## src/rtl/mdu_rv32.sv

```systemverilog
// Iterative RV32M multiply/divide unit: 32 shift-add or restoring-divide steps plus one fix-up cycle.
// Every operation takes the same number of cycles, so the pipeline can stall on busy alone.
module mdu_rv32 #(
  parameter int XLEN = 32
) (
  input  logic            clk,
  input  logic            rst,
  input  logic            start,
  input  logic            kill,
  input  logic [2:0]      funct3,
  input  logic [XLEN-1:0] da,
  input  logic [XLEN-1:0] db,
  output logic            busy,
  output logic            done,
  output logic [XLEN-1:0] result
);

  localparam int CW = $clog2(XLEN) + 1;

  typedef enum logic [1:0] {IDLE, RUN, FIX, DONE} state_t;

  state_t            state_q, state_d;
  logic [CW-1:0]     cnt_q, cnt_d;
  logic [2:0]        op_q, op_d;
  logic              sa_q, sa_d, sb_q, sb_d;
  logic [XLEN-1:0]   b_q, b_d;
  logic [2*XLEN-1:0] prod_q, prod_d;
  logic [XLEN:0]     rem_q, rem_d;
  logic [XLEN-1:0]   result_q, result_d;

  // Operand signedness: MULH/MULHSU treat rs1 as signed, MULH/DIV/REM both.
  logic            sgn_a, sgn_b, neg_a, neg_b;
  logic [XLEN-1:0] abs_a, abs_b;

  assign sgn_a = (funct3 == 3'b001) || (funct3 == 3'b010) || (funct3[2] && !funct3[0]);
  assign sgn_b = (funct3 == 3'b001) || (funct3[2] && !funct3[0]);
  assign neg_a = sgn_a && da[XLEN-1];
  assign neg_b = sgn_b && db[XLEN-1];
  assign abs_a = neg_a ? -da : da;
  assign abs_b = neg_b ? -db : db;

  // Multiply step: add multiplicand into the upper half when the multiplier LSB is set, then shift right.
  logic [XLEN:0]     mul_sum;
  logic [2*XLEN-1:0] mul_next;

  assign mul_sum  = {1'b0, prod_q[2*XLEN-1:XLEN]} + {1'b0, b_q};
  assign mul_next = prod_q[0] ? {mul_sum, prod_q[XLEN-1:1]} : {1'b0, prod_q[2*XLEN-1:1]};

  // Divide step: dividend shifts out of prod_q[XLEN-1:0] while quotient bits shift in.
  logic [XLEN+1:0]   rem_sh, rem_diff;
  logic              q_bit;
  logic [XLEN:0]     rem_next;
  logic [2*XLEN-1:0] div_next;

  assign rem_sh   = {rem_q, prod_q[XLEN-1]};
  assign rem_diff = rem_sh - {2'b00, b_q};
  assign q_bit    = ~rem_diff[XLEN+1];
  assign rem_next = q_bit ? rem_diff[XLEN:0] : rem_sh[XLEN:0];
  assign div_next = {prod_q[2*XLEN-1:XLEN], prod_q[XLEN-2:0], q_bit};

  // Final sign fix-up and corner values.
  logic [2*XLEN-1:0] prod_fix;
  logic [XLEN-1:0]   quo, rem, fix_val;
  logic              b_zero;

  assign prod_fix = (sa_q ^ sb_q) ? -prod_q : prod_q;
  assign quo      = prod_q[XLEN-1:0];
  assign rem      = rem_q[XLEN-1:0];
  assign b_zero   = (b_q == '0);

  always_comb begin
    fix_val = '0;
    case (op_q)
      3'b000:                 fix_val = prod_fix[XLEN-1:0];
      3'b001, 3'b010, 3'b011: fix_val = prod_fix[2*XLEN-1:XLEN];
      3'b100, 3'b101:         fix_val = b_zero ? '1 : ((sa_q ^ sb_q) ? -quo : quo);
      // With a zero divisor the remainder register ends up holding |da|, so restoring da's sign yields da.
      default:                fix_val = sa_q ? -rem : rem;
    endcase
  end

  always_comb begin
    state_d  = state_q;
    cnt_d    = cnt_q;
    op_d     = op_q;
    sa_d     = sa_q;
    sb_d     = sb_q;
    b_d      = b_q;
    prod_d   = prod_q;
    rem_d    = rem_q;
    result_d = result_q;
    case (state_q)
      IDLE: begin
        if (start && !kill) begin
          state_d = RUN;
          op_d    = funct3;
          sa_d    = neg_a;
          sb_d    = neg_b;
          b_d     = abs_b;
          prod_d  = {{XLEN{1'b0}}, abs_a};
          rem_d   = '0;
          cnt_d   = '0;
        end
      end
      RUN: begin
        if (kill) begin
          state_d = IDLE;
        end else begin
          cnt_d  = cnt_q + 1'b1;
          prod_d = op_q[2] ? div_next : mul_next;
          rem_d  = op_q[2] ? rem_next : rem_q;
          if (cnt_q == CW'(XLEN - 1)) state_d = FIX;
        end
      end
      FIX: begin
        if (kill) begin
          state_d = IDLE;
        end else begin
          result_d = fix_val;
          state_d  = DONE;
        end
      end
      default: state_d = IDLE;
    endcase
  end

  always_ff @(posedge clk or posedge rst) begin
    if (rst) begin
      state_q  <= IDLE;
      cnt_q    <= '0;
      op_q     <= '0;
      sa_q     <= 1'b0;
      sb_q     <= 1'b0;
      b_q      <= '0;
      prod_q   <= '0;
      rem_q    <= '0;
      result_q <= '0;
    end else begin
      state_q  <= state_d;
      cnt_q    <= cnt_d;
      op_q     <= op_d;
      sa_q     <= sa_d;
      sb_q     <= sb_d;
      b_q      <= b_d;
      prod_q   <= prod_d;
      rem_q    <= rem_d;
      result_q <= result_d;
    end
  end

  assign busy   = (state_q == RUN) || (state_q == FIX);
  assign done   = (state_q == DONE);
  assign result = result_q;

endmodule

```

## config.mk

```make
export PLATFORM = ihp-sg13g2
export DESIGN_NAME = mdu_rv32
export DESIGN_NICKNAME = d
export VERILOG_FILES = /design/src/rtl/mdu_rv32.sv
export SDC_FILE = /design/constraint.sdc
export NUM_CORES = 1
export LEC_CHECK = 0
export ABC_CLOCK_PERIOD_IN_PS = 4000
export BUFFER_PORTS_ARGS = -buffer_cell sg13g2_buf_4
export CORE_ASPECT_RATIO = 1.25
export CORE_MARGIN = 18
export CORE_UTILIZATION = 45
export CTS_BUF_LIST = sg13g2_buf_4 sg13g2_buf_8
export CTS_CLUSTER_DIAMETER = 100
export DETAILED_ROUTE_END_ITERATION = 8
export GPL_TIMING_DRIVEN = 0
export SYNTH_ARGS = -nofsm -noshare
export SYNTH_HDL_FRONTEND = slang
export SYNTH_SLANG_ARGS = --single-unit
```

## constraint.sdc

```tcl
create_clock -name clk -period 4 [get_ports clk]
set_clock_uncertainty 0.05 [all_clocks]
set_input_delay 0.8 -clock clk [delete_from_list [all_inputs] [get_ports clk]]
set_output_delay 0.8 -clock clk [all_outputs]
set_load 0.02 [all_outputs]
```

Yosys cells after proc, flatten, opt, wreduce, memory -nomap -nowiden
Index checks and enable logic that the tools add are counted.
Storage, ports and cells
  register bits: 174
  latch bits: 0
  RAM bits: 0
  ROM bits: 0
  bits of input ports: 71
  output and inout bits: 34
  word-level logic and storage cells: 84
  memories kept: 0
Operators by class
  add/sub/neg operators: 8
  multiply operators: 0
  divide/modulo/power cells: 0
  $lt $le $gt $ge: 0
  eq/ne operators: 16
  shifts and indexed selects: 0
  mux-type cells: 25
  bitwise operators: 3
  reductions and logical operators: 22
Operators with widths (number)
  two-way mux 64 bit: 5
  two-way mux 32 bit: 5
  two-way mux 33 bit: 4
  negation 32 bit: 4
  one-hot mux 64 bit (2 select lines): 1
  one-hot mux 32 bit (3 select lines): 1
  one-hot mux 33 bit (2 select lines): 1
  negation 64 bit: 1
  subtractor 34 x 32 -> 34 bit: 1
  adder 32 x 32 -> 33 bit: 1
  logical NOT 32 bit: 1
  two-way mux 6 bit: 2
  one-hot mux 6 bit (2 select lines): 1
  == test 3 x 2 -> 1 bit, second input constant: 3
  two-way mux 2 bit: 4
  != test 2 bit, second input constant: 4
  AND reduction 4 bit: 2
  adder 6 x 1 -> 6 bit, second input constant: 1
  == test 3 x 1 -> 1 bit, second input constant: 2
  == test 3 bit, second input constant: 2
  == test 6 x 5 -> 1 bit, second input constant: 1
  one-hot mux 2 bit (3 select lines): 1
  AND reduction 2 bit: 3
  == test 2 bit, second input constant: 2
  other kinds (13): 21

Depth between registers and ports, before layout
Gate-level depths: netlist of run 1.
  depth after elaboration: 7
  mapped depth: 24
  gate-level depth less buffers: 15

Least setup slack after synthesis of run 1
Ideal clock, no wire load.
  kind: input-to-reg
  start point: in da[1]
  end point: reg prod_q[31]
  library setup time: 0.138 ns
  data arrival time: 3.024 ns
  data required time: 3.812 ns
  slack: 0.788 ns
  cell stages on the path: 20
  path buffers: 6
  path through: buf_4 nor4_2 nand4_1 buf_2 or4_1 buf_1 or4_1 buf_2 nor4_2 nand2b_1 or3_2 buf_4 nor3_2 nand2b_2 or4_1 buf_2 nor4_2 nand2b_1 or2_2 a221oi_1
Between the ends
  cells in the longest elaborated chain, start to end: 4
Ends and longest elaborated chain
  start: declaration: line 11  | input logic [XLEN-1:0] da,
  negation 32 bit: line 39  | assign abs_a = neg_a ? -da : da;
  two-way mux 32 bit: line 39
  two-way mux 64 bit: line 94  | if (start && !kill) begin
  one-hot mux 64 bit (2 select lines): line 92  | case (state_q)
  end signal: assignment: line 145  | prod_q <= prod_d;
  end: declaration: line 27  | logic [2*XLEN-1:0] prod_q, prod_d;
Every way passes these cells. The select of a mux whose other input is x is not followed.
A chain may end at the register's enable or synchronous reset.

Worst setup path in the final report of run 1
  start point: reg b_q[2]
  end point: reg rem_q[2]
Between the ends
  cells in the longest elaborated chain, start to end: 5
Ends and longest elaborated chain
  start: declaration: line 26  | logic [XLEN-1:0] b_q, b_d;
  start signal: assignment: line 134  | b_q <= '0;
  start signal: assignment: line 144  | b_q <= b_d;
  subtractor 34 x 32 -> 34 bit: line 56  | assign rem_diff = rem_sh - {2'b00, b_q};
  two-way mux 33 bit: line 58  | assign rem_next = q_bit ? rem_diff[XLEN:0] : rem_sh[XLEN:0];
  two-way mux 33 bit: line 111  | rem_d = op_q[2] ? rem_next : rem_q;
  two-way mux 33 bit: line 106  | if (kill) begin
  one-hot mux 33 bit (2 select lines): line 92
  end signal: assignment: line 146  | rem_q <= rem_d;
  end: declaration: line 28  | logic [XLEN:0] rem_q, rem_d;
Every way passes these cells. The select of a mux whose other input is x is not followed.

==> results of run 1 <==
==> power breakdown <==
group | switching, mW | total [mW] | internal (mW)
Sequential | 0.0509 | 2.72 | 2.67
Combinational | 1.40 | 2.29 | 0.885
Clock | 0.552 | 1.46 | 0.908
==> routing by layer <==
layer,up-vias,global-route usage (%)
Metal4,12,1.81
Metal5,-,0
Metal3,796,17.5
Metal1,7855,-
Metal2,7532,31.1
==> per-stage QoR <==
stage	cells	worst slack, ns
after floorplan	2137	0.788
after global placement	2232	0.377
after detailed placement	2387	0.159
after CTS	2450	0.138
after global routing	2450	0.00598
final	2450	0.255
==> cell type report <==
class | count | area share, %
Inverter | 109 | 1.89
Multi-Input combinational cell | 1574 | 51.5
Sequential cell | 174 | 27.1
Timing Repair Buffer | 250 | 7.96
Buffer | 280 | 7.66
Clock inverter | 14 | 0.242
Clock buffer | 49 | 3.67
==> registers in the layout, summed over array words and instances (netlist names) <==
| name | flops |
|---|---|
| b_q | 32 |
| cnt_q | 6 |
| op_q | 3 |
| prod_q | 64 |
| rem_q | 33 |
| result | 32 |
| sa_q | 1 |
| sb_q | 1 |
| state_q | 2 |
==> cells in the mapped netlist, drive strengths merged <==
library cell,number,area share [%]
a22oi,79,3.1
dfrbpq,174,31
nor3,83,2.8
nand2b,69,2.3
nor2b,34,1.2
nand4,22,0.86
buf,280,8.7
xor2,93,4.9
or2,23,0.76
or3,12,0.56
nand3b,11,0.50
nor4,32,1.6
o21ai,240,7.8
and4,1,0.052
a21o,16,0.73
and2,44,1.4
and3,3,0.14
nand2,253,6.6
inv,109,2.1
xnor2,153,8.0
or4,8,0.42
a221oi,38,2.0
nand3,37,1.2
a21oi,99,3.3
mux2,61,4.0
nor2,163,4.3
==> critical path, delay by kind of cell (launching register included) <==
family | cells | cell delay [ns]
multiplexers | 1 | 0.23
flip-flops | 1 | 0.17
AO/OA/AOI/OAI | 5 | 0.59
buffers and inverters | 11 | 1.48
AND/OR/NAND/NOR | 9 | 1.09
==> kinds of logic (layout without fill, tap and decap cells) <==
family / Yosys count / count (layout) / share of synthesized area (%)
and+or+nand+nor: 795 / 795 / 24.7
AOI/OAI and AO/OA: 472 / 472 / 16.9
buffers and inverters: 389 / 702 / 10.8
xor gates and xnor gates: 246 / 246 / 12.9
DFF: 174 / 174 / 30.7
muxes: 61 / 61 / 3.99
==> worst paths after layout <==
path                                             from                     end
worst max-delay path               b_q[2]$_DFFE_PP0P_    rem_q[2]$_DFFE_PP0P_
worst min-delay path            result[9]$_DFFE_PP0P_   result[9]$_DFFE_PP0P_
worst max register to register     b_q[2]$_DFFE_PP0P_    rem_q[2]$_DFFE_PP0P_
worst min register to register  result[9]$_DFFE_PP0P_   result[9]$_DFFE_PP0P_
max in group asynchronous                         rst  result[16]$_DFFE_PP0P_
min in group asynchronous                         rst   rem_q[28]$_DFFE_PP0P_
==> impl_metrics.env, run 1 <==
export IMPL_initial_core_util_pct=45.4
export IMPL_worstPathArrival_ns=3.89
export IMPL_slowest_delay_ns=0.25
export IMPL_yosysSeqAreaShare_pct=30.7
export IMPL_path_common_cell="buf_2"
export IMPL_via_count=16200
export IMPL_grt_pass1_vias=15500
export IMPL_regArea_um2=8520
export IMPL_die_y_um=314
export IMPL_cts_max_level=5
export IMPL_fillers=3711
export IMPL_final_cell_mix="buf_1, nand2_1, o21ai_1"
export IMPL_postSynthAreaPerCell_um2=13.0
export IMPL_track_usage_pct=12.2
export IMPL_wirelength_metal2_mm=37.9
export IMPL_drt_iter0_drc=1423
export IMPL_synth_distinct_cells=37
export IMPL_grt_max_degree=17
export IMPL_endpoint_kind="register"
export IMPL_cts_hold_buf=0
export IMPL_drv_cap=0
export IMPL_drive_above_1_share_pct=9.67
export IMPL_first_pass_iters=5
export IMPL_slew_viol_final=0
export IMPL_worst_r2r_path_depth=26
export IMPL_drv_fanout=1
export IMPL_clk_pin_slew_ns=0.03
export IMPL_io_buffers=95
export IMPL_dieArea_um2=81000
export IMPL_reg2reg_setup_slack_ns=0.26
export IMPL_multi_input_area_um2=16200
export IMPL_final_common_cell="buf_1"
export IMPL_tightest_slew_ns=0.422
export IMPL_drt_wirelength_per_cell_um=30.7
export IMPL_setup_viol=0
export IMPL_routed_wl_mm=75.3
export IMPL_hold_depth=2
export IMPL_post_cts_resized=0
export IMPL_core_area_um2=61200
export IMPL_crit_type="reg2reg"
export IMPL_num_io_pins=105
export IMPL_synth_warnings=1
export IMPL_post_route_util_pct=51.5
export IMPL_die_w_um=258
export IMPL_fin_crit_sh_pct=93.6
export IMPL_start_kind="register"
export IMPL_nets=2509
export IMPL_finish_instance_area_um2=31500
export IMPL_grt_pass1_wl_mm=113
export IMPL_tap_cells=0
export IMPL_hold_viol=0
export IMPL_status="finished with violations"
export IMPL_diodes=0
export IMPL_antenna_found_initial=0
export IMPL_rows=73
export IMPL_setup_tns_ns=0
export IMPL_vias_per_cell=6.61
export IMPL_worstHoldPathType="reg2reg"
export IMPL_gp_congestion=0.512
export IMPL_cts_buffers=49
export IMPL_maxSlewHeadroom_pct=83.2
export IMPL_route_metal3_wl_mm=29.9
export IMPL_clock_fmax_mhz=267
export IMPL_cts_root_buf="buf_8"
export IMPL_clock_path_buffers=3
export IMPL_synth_fp_nets=2208
export IMPL_top_layer_used="Metal5"
export IMPL_crit_required_ns=4.15
export IMPL_area_growth_pct=13.5
export IMPL_slowest_stage="buf_1"
export IMPL_p_leak_nw=2010
export IMPL_clk_latency_ns=0.33
export IMPL_place_hpwl_mm=61.5
export IMPL_p_total_mw=6.47
export IMPL_grt_overflow=0
export IMPL_crit_fanout=8
export IMPL_ys_ff_latch=174
export IMPL_antenna_left=0
export IMPL_cts_sink_count=174
export IMPL_drc=0
export IMPL_min_period_ns=3.74
export IMPL_metal4_length_mm=7.49
export IMPL_cts_tree="built"
export IMPL_syn_inst=2137
export IMPL_violations="fanout limit"
export IMPL_synth_area_um2=27800
export IMPL_whs_ns=0.244
export IMPL_place_area_um2=30300
export IMPL_ir_worst_vdd_v=0.00227
export IMPL_rsz0062_at_grt="false"
export IMPL_cts_setup_buffers=0
export IMPL_p_per_area_nw_per_um2=205
(Power assumes the default switching activity.)
==> inputs of run 2 (changes only) <==
--- a/config.mk
+++ b/config.mk
@@ -14,6 +14,7 @@
 export CTS_CLUSTER_DIAMETER = 100
 export DETAILED_ROUTE_END_ITERATION = 8
 export GPL_TIMING_DRIVEN = 0
+export PLACE_DENSITY_LB_ADDON = 0.25
 export SYNTH_ARGS = -nofsm -noshare
 export SYNTH_HDL_FRONTEND = slang
 export SYNTH_SLANG_ARGS = --single-unit
==> run 2 against run 1 <==
Against the previous run: the flow still finishes with violations (fanout limit); register-to-register slack got worse by 0.02 ns; final cell count barely moved; setup slack got worse by 0.024 ns; sequential share of layout area barely moved; global-route usage fell by 0.14 points; critical endpoint is now rem_q[23]$_DFFE_PP0P_; highest routed layer unchanged.
==> impl_metrics.env, run 2 (synthesis gave the netlist of run 1 again) <==
export IMPL_setup_viol=0
export IMPL_violations="fanout limit"
export IMPL_place_hpwl_mm=61.7
export IMPL_reg2reg_setup_slack_ns=0.23
export IMPL_p_leak_nw=2020
export IMPL_whs_ns=0.240
export IMPL_switching_share_pct=31.1
export IMPL_routed_wl_mm=75.5
export IMPL_drive_above_1_share_pct=9.72
export IMPL_io_buffers=95
export IMPL_wirelength_metal2_mm=38.3
export IMPL_vias_per_cell=6.63
export IMPL_endpoint_kind="register"
export IMPL_clk_latency_ns=0.32
export IMPL_tightest_slew_ns=0.459
export IMPL_crit_path_start="b_q[2]$_DFFE_PP0P_"
export IMPL_drv_cap=0
export IMPL_track_usage_pct=12.1
export IMPL_cts_tree="built"
export IMPL_clock_fmax_mhz=265
export IMPL_power_switching_mw=2.02
export IMPL_worst_r2r_path_depth=26
export IMPL_diodes=0
export IMPL_antenna_left=0
export IMPL_path_depth=26
export IMPL_grt_pass1_vias=15100
export IMPL_cts_root_buf="buf_8"
export IMPL_core_area_um2=61200
export IMPL_metal4_length_mm=7.18
export IMPL_die_y_um=314
export IMPL_path_common_cell="buf_2"
export IMPL_drt_iter0_drc=1264
export IMPL_drc=0
export IMPL_grt_pass1_wl_mm=112
export IMPL_final_common_cell="buf_1"
export IMPL_ir_worst_vdd_v=0.00590
export IMPL_p_int_mw=4.47
export IMPL_cp_endpoint="rem_q[23]$_DFFE_PP0P_"
export IMPL_setup_tns_ns=0
export IMPL_crit_type="reg2reg"
export IMPL_initial_core_util_pct=45.4
export IMPL_drv_fanout=1
export IMPL_cts_buffers=49
export IMPL_largest_register_ffs=64
export IMPL_crit_buf_inv=11
export IMPL_gp_congestion=0.509
export IMPL_via_count=16200
export IMPL_p_per_area_nw_per_um2=206
export IMPL_num_io_pins=105
export IMPL_worstHoldPathType="reg2reg"
export IMPL_tap_cells=0
export IMPL_cts_max_level=5
export IMPL_cts_setup_buffers=0
export IMPL_cts_sink_count=174
export IMPL_setup_ws_ns=0.231
export IMPL_die_w_um=258
export IMPL_worstPathArrival_ns=3.90
export IMPL_first_pass_iters=5
export IMPL_rsz0062_at_grt="false"
export IMPL_nets=2508
export IMPL_drt_wirelength_per_cell_um=30.8
export IMPL_slowest_delay_ns=0.24
export IMPL_hold_viol=0
export IMPL_pwr_share_seq_pct=42.1
export IMPL_slowest_stage="buf_1"
export IMPL_min_period_ns=3.77
export IMPL_status="finished with violations"
export IMPL_route_metal3_wl_mm=29.9
export IMPL_reg2reg_from="b_q[2]$_DFFE_PP0P_"
export IMPL_r2r_end="rem_q[23]$_DFFE_PP0P_"
export IMPL_fillers=3640
export IMPL_clk_pin_slew_ns=0.03
export IMPL_crit_fanout=8
export IMPL_top_regs="prod_q (64), rem_q (33)"
export IMPL_maxSlewHeadroom_pct=81.7
export IMPL_clock_path_buffers=3
export IMPL_grt_max_degree=17
export IMPL_place_ws_ns=0.0506
export IMPL_final_cell_mix="buf_1, nand2_1, o21ai_1"
export IMPL_crit_required_ns=4.14
export IMPL_slew_viol_final=0
export IMPL_antenna_found_initial=0
export IMPL_top_register="prod_q"
export IMPL_fin_crit_sh_pct=94.2
export IMPL_rows=73
export IMPL_dieArea_um2=81000
export IMPL_grt_overflow=0
export IMPL_area_growth_pct=13.5
export IMPL_clkPwrFrac_pct=22.8
export IMPL_start_kind="register"
export IMPL_combPwrFrac_pct=35.2
export IMPL_cp_top_family="buffers and inverters"
[run 2: cell count changes in the layout (fill, tap and decap cells not counted)]
cell	previous run	this run
buf_1	365	363
buf_2	40	41
[run 2: final cells by class]
type | count | area [µm²] | share of cell area, %
Timing Repair Buffer | 249 | 2500 | 7.94
Inverter | 109 | 595 | 1.89
Clock inverter | 14 | 76.2 | 0.242
Buffer | 280 | 2410 | 7.66
Sequential cell | 174 | 8520 | 27.1
Clock buffer | 49 | 1160 | 3.67
Multi-Input combinational cell | 1574 | 16200 | 51.5
[run 2: per-stage QoR]
stage | std cells | total power [mW] | util, % | cell area, µm²
2_1_floorplan | 2137 | 4.30 | - | 27800
5_1_grt | 2449 | 6.78 | 51.5 | 31500
4_1_cts | 2449 | 6.45 | 51.4 | 31500
3_3_place_gp | 2232 | 4.84 | 47.6 | 29100
3_5_place_dp | 2386 | 4.97 | 49.4 | 30200
6_report | 2449 | 6.48 | 51.5 | 31500
[run 2: how the worst min path moves through the flow]
stage | endpoint | startpoint | slack [ns] | cells after the start
floorplan | cnt_q[5]$_DFFE_PP0P_ | cnt_q[5]$_DFFE_PP0P_ | 0.22 | 2
global placement | result[9]$_DFFE_PP0P_ | result[9]$_DFFE_PP0P_ | 0.24 | 2
detailed placement | result[9]$_DFFE_PP0P_ | result[9]$_DFFE_PP0P_ | 0.24 | 2
CTS | result[9]$_DFFE_PP0P_ | result[9]$_DFFE_PP0P_ | 0.25 | 2
global route | result[6]$_DFFE_PP0P_ | result[6]$_DFFE_PP0P_ | 0.27 | 2
finish | result[9]$_DFFE_PP0P_ | result[9]$_DFFE_PP0P_ | 0.24 | 2
[run 2: power by group through the flow]
| stage | logic (mW) | registers [mW] | clock network (mW) |
|---|---|---|---|
| finish | 2.28 | 2.73 | 1.48 |
| global route | 2.48 | 2.74 | 1.56 |
| CTS | 2.24 | 2.73 | 1.48 |
| detailed placement | 2.23 | 2.75 | 0 |
| global placement | 2.09 | 2.76 | 0 |
| floorplan | 1.55 | 2.75 | 0 |
[run 2: worst min-delay path, delay by kind of cell, from the launching register on]
family	cells	cell delay (ns)
flops	1	0.17
compound gates	1	0.05
buf+inv	1	0.03
[run 2: per-layer routing]
metal	GRT usage, %	vias to the layer above	share of wire [%]
Metal1	-	7836	-
Metal2	31.7	7538	51
Metal3	17.3	853	40
Metal4	0.907	11	9.5
Metal5	0	-	0.13
[run 2: what timing repair did]
action,CTS,global route
setup endpoints to repair,0,13
hold buffers,0,0
resized for setup,0,2
==> inputs of run 3 (changes only) <==
--- a/config.mk
+++ b/config.mk
@@ -14,6 +14,7 @@
 export CTS_CLUSTER_DIAMETER = 100
 export DETAILED_ROUTE_END_ITERATION = 8
 export GPL_TIMING_DRIVEN = 0
+export MAX_ROUTING_LAYER = Metal4
 export PLACE_DENSITY_LB_ADDON = 0.25
 export SYNTH_ARGS = -nofsm -noshare
 export SYNTH_HDL_FRONTEND = slang
==> run 3 against run 2 <==
Against the previous run: the flow still finishes with violations (fanout limit); setup slack worse by 0.0024 ns; first-iteration DRC count decreased by 2.5%; combinational power barely moved; flip-flop and latch count unchanged; global-route usage is 4.6 points higher; critical path depth is the same; worst hold slack better by 0.0033 ns; critical path type unchanged; critical endpoint unchanged; largest cell class unchanged.
==> impl_metrics.env, run 3 (synthesis gave the netlist of run 1 again) <==
export IMPL_first_pass_iters=5
export IMPL_antenna_left=0
export IMPL_io_buffers=95
export IMPL_hold_viol=0
export IMPL_die_y_um=314
export IMPL_grt_overflow=0
export IMPL_status="finished with violations"
export IMPL_clock_path_buffers=3
export IMPL_num_io_pins=105
export IMPL_route_metal3_wl_mm=30.2
export IMPL_post_route_util_pct=51.5
export IMPL_tap_cells=0
export IMPL_vias_per_cell=6.64
export IMPL_crit_path_start="b_q[2]$_DFFE_PP0P_"
export IMPL_track_usage_pct=16.7
export IMPL_path_common_cell="buf_2"
export IMPL_cts_sink_count=174
export IMPL_metal4_length_mm=6.85
export IMPL_antenna_found_initial=0
export IMPL_routed_wl_mm=75.6
export IMPL_top_register="prod_q"
export IMPL_fillers=3640
export IMPL_p_leak_nw=2020
export IMPL_nets=2508
export IMPL_cts_hold_buf=0
export IMPL_drv_cap=0
export IMPL_slowest_delay_ns=0.25
export IMPL_dieArea_um2=81000
export IMPL_p_per_area_nw_per_um2=206
export IMPL_cts_buffers=49
export IMPL_min_period_ns=3.77
export IMPL_core_area_um2=61200
export IMPL_wirelength_metal2_mm=38.5
export IMPL_area_growth_pct=13.5
export IMPL_crit_fanout=8
export IMPL_final_common_cell="buf_1"
export IMPL_violations="fanout limit"
export IMPL_drv_fanout=1
export IMPL_gp_congestion=0.631
export IMPL_worstHoldPathType="reg2reg"
export IMPL_cts_max_level=5
export IMPL_die_w_um=258
export IMPL_slew_viol_final=0
export IMPL_rows=73
export IMPL_place_hpwl_mm=61.7
export IMPL_cts_setup_buffers=0
export IMPL_ir_worst_vdd_v=0.00594
export IMPL_clk_pin_slew_ns=0.03
export IMPL_drive_above_1_share_pct=9.72
export IMPL_final_cell_mix="buf_1, nand2_1, o21ai_1"
export IMPL_slowest_stage="buf_1"
export IMPL_endpoint_kind="register"
export IMPL_grt_pass1_wl_mm=112
export IMPL_maxSlewHeadroom_pct=82.0
export IMPL_clock_fmax_mhz=265
export IMPL_drt_iter0_drc=1232
export IMPL_grt_pass1_vias=15200
export IMPL_diodes=0
export IMPL_cts_tree="built"
export IMPL_setup_viol=0
export IMPL_crit_type="reg2reg"
export IMPL_largest_register_ffs=64
export IMPL_crit_required_ns=4.13
export IMPL_start_kind="register"
export IMPL_fin_crit_sh_pct=94.3
export IMPL_clk_latency_ns=0.32
export IMPL_worstPathArrival_ns=3.90
export IMPL_setup_tns_ns=0
export IMPL_rsz0062_at_grt="false"
export IMPL_via_count=16300
export IMPL_top_regs="prod_q (64), rem_q (33)"
export IMPL_initial_core_util_pct=45.4
export IMPL_grt_max_degree=17
export IMPL_reg2reg_from="b_q[2]$_DFFE_PP0P_"
export IMPL_cp_top_family="buffers and inverters"
export IMPL_holdCritStartpoint="result[9]$_DFFE_PP0P_"
export IMPL_cts_root_buf="buf_8"
export IMPL_drt_wirelength_per_cell_um=30.9
export IMPL_crit_buf_inv=11
export IMPL_tightest_slew_ns=0.452
export IMPL_drc=0
## run 3: metrics by stage
stage | setup WS [ns] | power [mW] | cells | hold slack [ns] | area, µm²
after global routing | 0.0289 | 6.78 | 2449 | 0.267 | 31500
after floorplan | 0.788 | 4.30 | 2137 | 0.220 | 27800
after global placement | 0.399 | 4.84 | 2232 | 0.236 | 29100
after CTS | 0.0312 | 6.45 | 2449 | 0.246 | 31500
final | 0.229 | 6.49 | 2449 | 0.243 | 31500
after detailed placement | 0.0506 | 4.97 | 2386 | 0.237 | 30200
## run 3: worst min-delay path, stage by stage, from the launching register on
cell and delay, ns:
dfrbpq_1 0.17, inv_1 0.03, a21oi_1 0.05
## run 3: worst paths after layout
check                                               to  slack, ns  depth (start not counted)
min in group asynchronous             sb_q$_DFFE_PP0P_       0.85                          3
worst min-delay path             result[9]$_DFFE_PP0P_       0.24                          2
worst max register to register   rem_q[23]$_DFFE_PP0P_       0.23                         26
worst min register to register   result[9]$_DFFE_PP0P_       0.24                          2
max in group asynchronous       prod_q[36]$_DFFE_PP0P_       2.00                          7
worst max-delay path             rem_q[23]$_DFFE_PP0P_       0.23                         26
## run 3: timing repair
item | 4_1_cts | 5_1_grt
hold endpoints to repair | 0 | 0
resized for setup | 0 | 2
setup endpoints to repair | 0 | 13
## run 3: layout make-up
type	count	area (µm²)	share of cell area [%]
Inverter	109	595	1.89
Clock buffer	49	1160	3.67
Buffer	280	2410	7.66
Timing Repair Buffer	249	2500	7.94
Sequential cell	174	8520	27.1
Clock inverter	14	76.2	0.242
Multi-Input combinational cell	1574	16200	51.5
## run 3: power breakdown
group	internal [mW]	switching, mW
sequential	2.67	0.0539
clock	0.908	0.575
combinational	0.885	1.40
## run 3: layer usage
layer / vias to the layer above / part of all wire [%] / GRT usage (%)
Metal1: 7843 / - / -
Metal2: 7608 / 51 / 31.7
Metal3: 820 / 40 / 17.3
Metal4: 0 / 9.1 / 0.901
Metal5: - / 0 / -
